### src/rtl/spi_pkg.sv
// rtl/spi_pkg.sv - shared types and constants for the SPI transaction path
package spi_pkg;

  typedef enum logic [2:0] {
    S_IDLE,
    S_PREFETCH,
    S_XFER,
    S_DRAIN,
    S_DONE
  } seq_state_t;

  localparam logic [7:0] SPI_FILL_BYTE = 8'hFF;

endpackage

### src/rtl/spi_byte_skid.sv
// rtl/spi_byte_skid.sv - one-entry valid/ready byte holding register
module spi_byte_skid (
  input  logic       clk,
  input  logic       nrst,
  input  logic       clr,
  input  logic       in_valid,
  output logic       in_ready,
  input  logic [7:0] in_data,
  output logic       out_valid,
  input  logic       out_ready,
  output logic [7:0] out_data
);

  logic       full;
  logic [7:0] data_q;

  // A pop frees the slot in the same cycle, so push and pop may coincide.
  assign in_ready  = !full || out_ready;
  assign out_valid = full;
  assign out_data  = data_q;

  always_ff @(posedge clk or negedge nrst) begin
    if (!nrst) begin
      full   <= 1'b0;
      data_q <= '0;
    end else if (clr) begin
      full <= 1'b0;
    end else if (in_valid && in_ready) begin
      data_q <= in_data;
      full   <= 1'b1;
    end else if (out_ready && full) begin
      full <= 1'b0;
    end
  end

endmodule

### src/rtl/spi_xfer_sequencer.sv
// rtl/spi_xfer_sequencer.sv - command-driven transaction sequencer in front of the byte-level SPI PHY
module spi_xfer_sequencer
  import spi_pkg::*;
#(
  parameter int         LEN_W     = 16,
  parameter int         N_CS      = 4,
  parameter logic [7:0] FILL_BYTE = SPI_FILL_BYTE,
  localparam int        CS_W      = (N_CS > 1) ? $clog2(N_CS) : 1
) (
  input  logic             clk,
  input  logic             nrst,
  input  logic             cmd_valid,
  output logic             cmd_ready,
  input  logic [LEN_W-1:0] cmd_len,
  input  logic             cmd_tx_en,
  input  logic             cmd_rx_en,
  input  logic [CS_W-1:0]  cmd_cs,
  input  logic             abort,
  input  logic             tx_valid,
  output logic             tx_ready,
  input  logic [7:0]       tx_data,
  output logic             rx_valid,
  input  logic             rx_ready,
  output logic [7:0]       rx_data,
  output logic             phy_ena,
  output logic [7:0]       phy_data_in,
  input  logic             phy_new_byte,
  input  logic [7:0]       phy_data_out,
  input  logic             phy_idle,
  input  logic             phy_cs_n,
  output logic [N_CS-1:0]  spi_cs_n,
  output logic             done,
  output logic             st_underrun,
  output logic             st_overrun,
  output logic             st_aborted
);

  localparam logic [LEN_W-1:0] LEN_ONE = LEN_W'(1);

  seq_state_t       state, next_state;
  logic [LEN_W-1:0] len_q;
  logic [LEN_W-1:0] left;
  logic [LEN_W-1:0] fetched;
  logic             tx_en_q;
  logic             rx_en_q;
  logic [CS_W-1:0]  cs_q;

  logic             accept;
  logic             start;
  logic             pre_abort;
  logic             xfer_abort;
  logic             last_byte;
  logic             xfer_byte;
  logic             rx_capture;
  logic             fetch_ok;

  logic             hold_in_ready;
  logic             hold_valid;
  logic             hold_pop;
  logic [7:0]       hold_data;

  assign cmd_ready  = (state == S_IDLE);
  assign done       = (state == S_DONE);
  assign xfer_byte  = (state == S_XFER) && phy_new_byte;
  assign rx_capture = phy_new_byte && rx_en_q && ((state == S_XFER) || (state == S_DRAIN));

  // Total fetches are capped at len so nothing past this transaction leaves the upstream stream.
  assign fetch_ok = tx_en_q && !hold_valid && (fetched != len_q) &&
                    ((state == S_PREFETCH) || (state == S_XFER));
  assign tx_ready = fetch_ok && hold_in_ready;

  spi_byte_skid u_tx_hold (
    .clk       (clk),
    .nrst      (nrst),
    .clr       (accept),
    .in_valid  (tx_valid && fetch_ok),
    .in_ready  (hold_in_ready),
    .in_data   (tx_data),
    .out_valid (hold_valid),
    .out_ready (hold_pop),
    .out_data  (hold_data)
  );

  always_ff @(posedge clk or negedge nrst) begin
    if (!nrst) state <= S_IDLE;
    else       state <= next_state;
  end

  always_comb begin
    next_state = state;
    accept     = 1'b0;
    start      = 1'b0;
    pre_abort  = 1'b0;
    xfer_abort = 1'b0;
    last_byte  = 1'b0;
    hold_pop   = 1'b0;
    case (state)
      S_IDLE: begin
        if (cmd_valid) begin
          accept     = 1'b1;
          next_state = (cmd_len == '0) ? S_DONE : S_PREFETCH;
        end
      end
      S_PREFETCH: begin
        if (abort) begin
          pre_abort  = 1'b1;
          next_state = S_DONE;
        end else if (!tx_en_q || hold_valid) begin
          start      = 1'b1;
          hold_pop   = tx_en_q;
          next_state = S_XFER;
        end
      end
      S_XFER: begin
        // A finishing byte wins over abort: the transfer is complete either way.
        if (xfer_byte && (left == LEN_ONE)) begin
          last_byte  = 1'b1;
          next_state = S_DRAIN;
        end else if (abort) begin
          xfer_abort = 1'b1;
          next_state = S_DRAIN;
        end
        if (xfer_byte && (left > LEN_ONE) && hold_valid) hold_pop = 1'b1;
      end
      S_DRAIN: begin
        if (phy_idle) next_state = S_DONE;
      end
      S_DONE: begin
        next_state = S_IDLE;
      end
      default: begin
        next_state = S_IDLE;
      end
    endcase
  end

  always_ff @(posedge clk or negedge nrst) begin
    if (!nrst) begin
      len_q       <= '0;
      left        <= '0;
      fetched     <= '0;
      tx_en_q     <= 1'b0;
      rx_en_q     <= 1'b0;
      cs_q        <= '0;
      phy_ena     <= 1'b0;
      phy_data_in <= FILL_BYTE;
      rx_valid    <= 1'b0;
      rx_data     <= '0;
      st_underrun <= 1'b0;
      st_overrun  <= 1'b0;
      st_aborted  <= 1'b0;
    end else begin
      if (accept) begin
        len_q       <= cmd_len;
        tx_en_q     <= cmd_tx_en;
        rx_en_q     <= cmd_rx_en;
        cs_q        <= cmd_cs;
        fetched     <= '0;
        st_underrun <= 1'b0;
        st_overrun  <= 1'b0;
        st_aborted  <= 1'b0;
      end
      if (tx_valid && tx_ready) fetched <= fetched + LEN_ONE;
      if (start) begin
        phy_ena     <= 1'b1;
        left        <= len_q;
        phy_data_in <= tx_en_q ? hold_data : FILL_BYTE;
      end
      if (pre_abort) st_aborted <= 1'b1;
      // Staging is refilled right after new_byte, ahead of the PHY's next load cycle.
      if (xfer_byte) begin
        if (left != '0) left <= left - LEN_ONE;
        if (left > LEN_ONE) begin
          if (hold_valid) begin
            phy_data_in <= hold_data;
          end else begin
            phy_data_in <= FILL_BYTE;
            if (tx_en_q) st_underrun <= 1'b1;
          end
        end
      end
      if (last_byte || xfer_abort) phy_ena <= 1'b0;
      if (xfer_abort) st_aborted <= 1'b1;
      if (rx_valid && rx_ready) rx_valid <= 1'b0;
      if (rx_capture) begin
        if (rx_valid && !rx_ready) begin
          st_overrun <= 1'b1;
        end else begin
          rx_data  <= phy_data_out;
          rx_valid <= 1'b1;
        end
      end
    end
  end

  always_comb begin
    spi_cs_n = '1;
    if (!phy_cs_n) spi_cs_n[cs_q] = 1'b0;
  end

endmodule

### config.mk
export PLATFORM = asap7
export DESIGN_NAME = spi_xfer_sequencer
export DESIGN_NICKNAME = d
export VERILOG_FILES = /design/src/rtl/spi_pkg.sv /design/src/rtl/spi_byte_skid.sv /design/src/rtl/spi_xfer_sequencer.sv
export SDC_FILE = /design/constraint.sdc
export NUM_CORES = 1
export LEC_CHECK = 0
export BUFFER_PORTS_ARGS = -buffer_cell BUFx2_ASAP7_75t_R
export CAP_MARGIN = 20
export CORE_ASPECT_RATIO = 1.2
export CORE_MARGIN = 2
export CORE_UTILIZATION = 30
export CORNER = WC
export CTS_BUF_LIST = BUFx4_ASAP7_75t_R BUFx8_ASAP7_75t_R
export CTS_CLUSTER_DIAMETER = 50
export DETAILED_ROUTE_END_ITERATION = 16
export GPL_TIMING_DRIVEN = 0
export RECOVER_POWER = 50
export SLEW_MARGIN = 40
export SYNTH_ARGS = -nofsm -noshare
export SYNTH_HDL_FRONTEND = slang
export SYNTH_HIERARCHICAL = 1
export SYNTH_MINIMUM_KEEP_SIZE = 0
export SYNTH_SLANG_ARGS = --single-unit
### constraint.sdc
# times in ps, capacitances in fF
create_clock -name clk -period 1870 [get_ports clk]
set_clock_uncertainty 15 [all_clocks]
set_input_delay 374 -clock clk [delete_from_list [all_inputs] [get_ports clk]]
set_output_delay 374 -clock clk [all_outputs]
set_load 10 [all_outputs]
==> reports/results.tsv <==
stage	metric	value	unit
outcome	outcome	finished clean	
placed_design	portBuffers	72	
pwr	power.density	2600	nW/um^2
timing	finalCriticalPeriod	1197	ps
worst_hold_path	holdPathEnd	st_overrun	
clock_tree	clock-sinks	85	
synthesis	ys_types	43	
synthesis	syn_inst	488	
clock_tree	htree_levels	3	
setup_path	required	1481	ps
detailed_routing	drt_iter0_markers	170	
clock_tree	cts.hold.buffers_added	0	
placed_design	gp_congestion	0.563	
synthesis	avgSynthCellArea	0.143	sq um
die	die_y	20.7	um
worst_hold_path	holdPathStages	1	
die	die_x	17.9	um
setup_path	timing_worst_setup_path_type	input pin to output port	
finish	num_antenna_cells	0	
detailed_routing	viasPerCell	6.52	
timing	slew_headroom	0.265	
clock_tree	ctsRootBufferMaster	BUFx4	
die	io_pins	73	
grt	grt_pass1_vias	4731	
synthesis	syn_area	69.9	sq um
timing	tightest_slew	235	ps
finish	drive_above_1_share	0.309	
clock_tree	cts_tree	built	
setup_path	r2r-start	left[1]	
worst_hold_path	hold_path.startpoint	st_overrun	
timing	worst_slack	673	ps
synthesis	yosysWarnings	33	
clock_tree	cts_buffers	9	
detailed_routing	drcViolationCount	0	
setup_path	reg2reg_slack	1105	ps
synthesis	seq_area_frac_synth	0.461	
grt	grt_max_degree	34	
setup_path	endpoint_kind	output port	
finish	nets	701	
clock_tree	clk_pin_slew	43	ps
placed_design	place_hpwl	1270	um
setup_path	r2r-end	fetched[6]	
clock_tree	post-cts-setup-buffers	0	
timing	grt_setup_unrepaired	no	
grt	grt_usage	0.0530	
die	rows	61	
timing	period_share	0.640	
detailed_routing	vias	5099	
die	coreArea	229	sq um
placed_design	pre_cts_slack	672	ps
flow_run	max_cap_violations	0	
timing	maxSlewViolCount	0	
grt	gr-total-overflow	0	
synthesis	synthTopCellsByArea	DFFASRHQNx1 (46%), AO21x1 (5.3%), INVx1 (5.0%), NOR2x1 (4.9%), XOR2x2 (3.7%)	
die	dieArea	372	sq um
die	initial_core_util	0.306	
timing	max_freq	835	MHz
setup_path	reg2reg_depth	13	
synthesis	synth_top_area_cell	DFFASRHQNx1	
setup_path	arrival	808	ps
timing	hold_ws	68.1	ps
detailed_routing	ant_nets	0	
grt	grt_pass1_wl	2510	um
finish	synthToLayoutAreaGrowth	20.2	%
timing	setup_violations	0	
pwr	power	219	uW
pwr	vdd_drop_max	0.732	mV
setup_path	start_kind	input pin	
detailed_routing	dr.pass1.iters	3	
clock_tree	cts_resized	0	
synthesis	ys_ff_latch	85	
clock_tree	cts.path.max_buffers	2	
worst_hold_path	hp-class	register to register	
detailed_routing	drt-wirelength-per-cell	2.05	um
synthesis	synth_top_area_share	0.461	
clock_tree	insertion_delay	96	ps
timing	tns	0	ps
detailed_routing	wirelength	1600	um
setup_path	critPathMaxFanout	11	
timing	hold_viol	0	
pwr	power.leakage	0.813	uW
[routing by layer]
layer	wire length [um]	vias to the layer above	global-route usage	share of wire
M1	-	1920	-	-
M3	807	227	0.106	0.50
M2	592	2877	0.112	0.37
M5	94	2	0.0234	0.059
M4	109	73	0.0178	0.068
M7	0	-	0	0
M6	0	0	0	0
[critical path, cell delays in order]
cell and delay, ps:
BUFx2 32, INVx1 30, AND4x1 71, NAND2x1 59, OAI22x1 55, OR2x6 53, BUFx12f 28, AND3x1 40
BUFx2 61
[area by class of cell]
type	instances	area, sq um
fillers	1177	145
clock inverters	5	0.437
repair buffers	74	5.39
tie cells	85	3.72
multi-input cells	296	31.5
clock buffers	10	1.09
well taps	122	3.56
inverters	82	3.63
flip-flops and latches	85	32.2
plain buffers	23	2.54
[registers in the layout, summed over array words and instances (netlist names)]
signal               count
cs_q                     2
left                    16
st_underrun              1
u_tx_hold/out_valid      1
phy_ena                  1
st_overrun               1
rx_en_q                  1
u_tx_hold/out_data       8
st_aborted               1
state                    3
len_q                   16
tx_en_q                  1
fetched                 16
rx_valid                 1
rx_data                  8
phy_data_in              8
[cells in the final DEF (no fill, tap or decap), types with 2 or more instances in the layout]
master and count:
OR4x1 10, AO32x1 6, OR3x1 14, INVx2 2, BUFx4 9, OAI21x1 6
NAND2x1 22, AND4x1 18, AND2x2 16, OA33x2 6, AOI21x1 6, BUFx2 90
AND3x1 16, DFFASRHQNx1 85, BUFx3 2, AO21x1 42, OR2x2 9, BUFx12f 4
TIEHIx1 85, OAI22x1 6, AO21x2 8, OA21x2 17, NOR2x1 39, INVx1 80
AO221x1 7, AND5x1 2, AOI22x1 2, AOI211x1 4, AO222x2 2, XOR2x2 16
INVx3 2, OR5x1 4, AND3x2 4, AO221x2 5
[cells in the mapped netlist (all sizes together)]
master and number:
DFFASRHQN 85, INV 82, AO21 50, NOR2 40, BUF 23, NAND2 23
AND3 20, AND4 18, OA21 17, AND2 16, XOR2 16, OR3 14
AO221 12, OR2 10, OR4 10, AO32 6, AOI21 6, OA33 6
OAI21 6, OAI22 6, OR5 5, AOI211 4, AND5 2, AO222 2
AOI22 2, NAND3 2, TIEHI 2, AOI221 1, OA211 1, OA222 1
[where the power goes]
part           leakage [uW]  switching, uW  internal, uW
clock                0.0252           15.0          9.31
combinational         0.592           67.7          49.1
sequential            0.195           14.9          61.9
[how the worst max path moves through the flow]
stage / from / end / depth (start not counted)
floorplan: phy_new_byte / tx_ready / 8
global placement: abort / tx_ready / 9
detailed placement: abort / tx_ready / 9
CTS: abort / tx_ready / 9
global route: abort / tx_ready / 9
finish: abort / tx_ready / 9
[per-stage QoR]
step | cell area [sq um] | std cells | util
after floorplan | 73.6 | 571 | -
after global placement | 82.4 | 765 | 0.360
after detailed placement | 83.1 | 767 | 0.364
after CTS | 84.7 | 782 | 0.370
after global routing | 84.1 | 782 | 0.368
final | 84.1 | 782 | 0.368
[cell families after synthesis]
| logic type | share of synthesized area |
|---|---|
| AOI/OAI and AO/OA | 0.196 |
| xor gates and xnor gates | 0.0367 |
| and+or+nand+nor | 0.217 |
| DFF | 0.461 |
| buffers and inverters | 0.0882 |
| other | 0.00125 |
No activity file was read; power rests on OpenSTA's default activity.
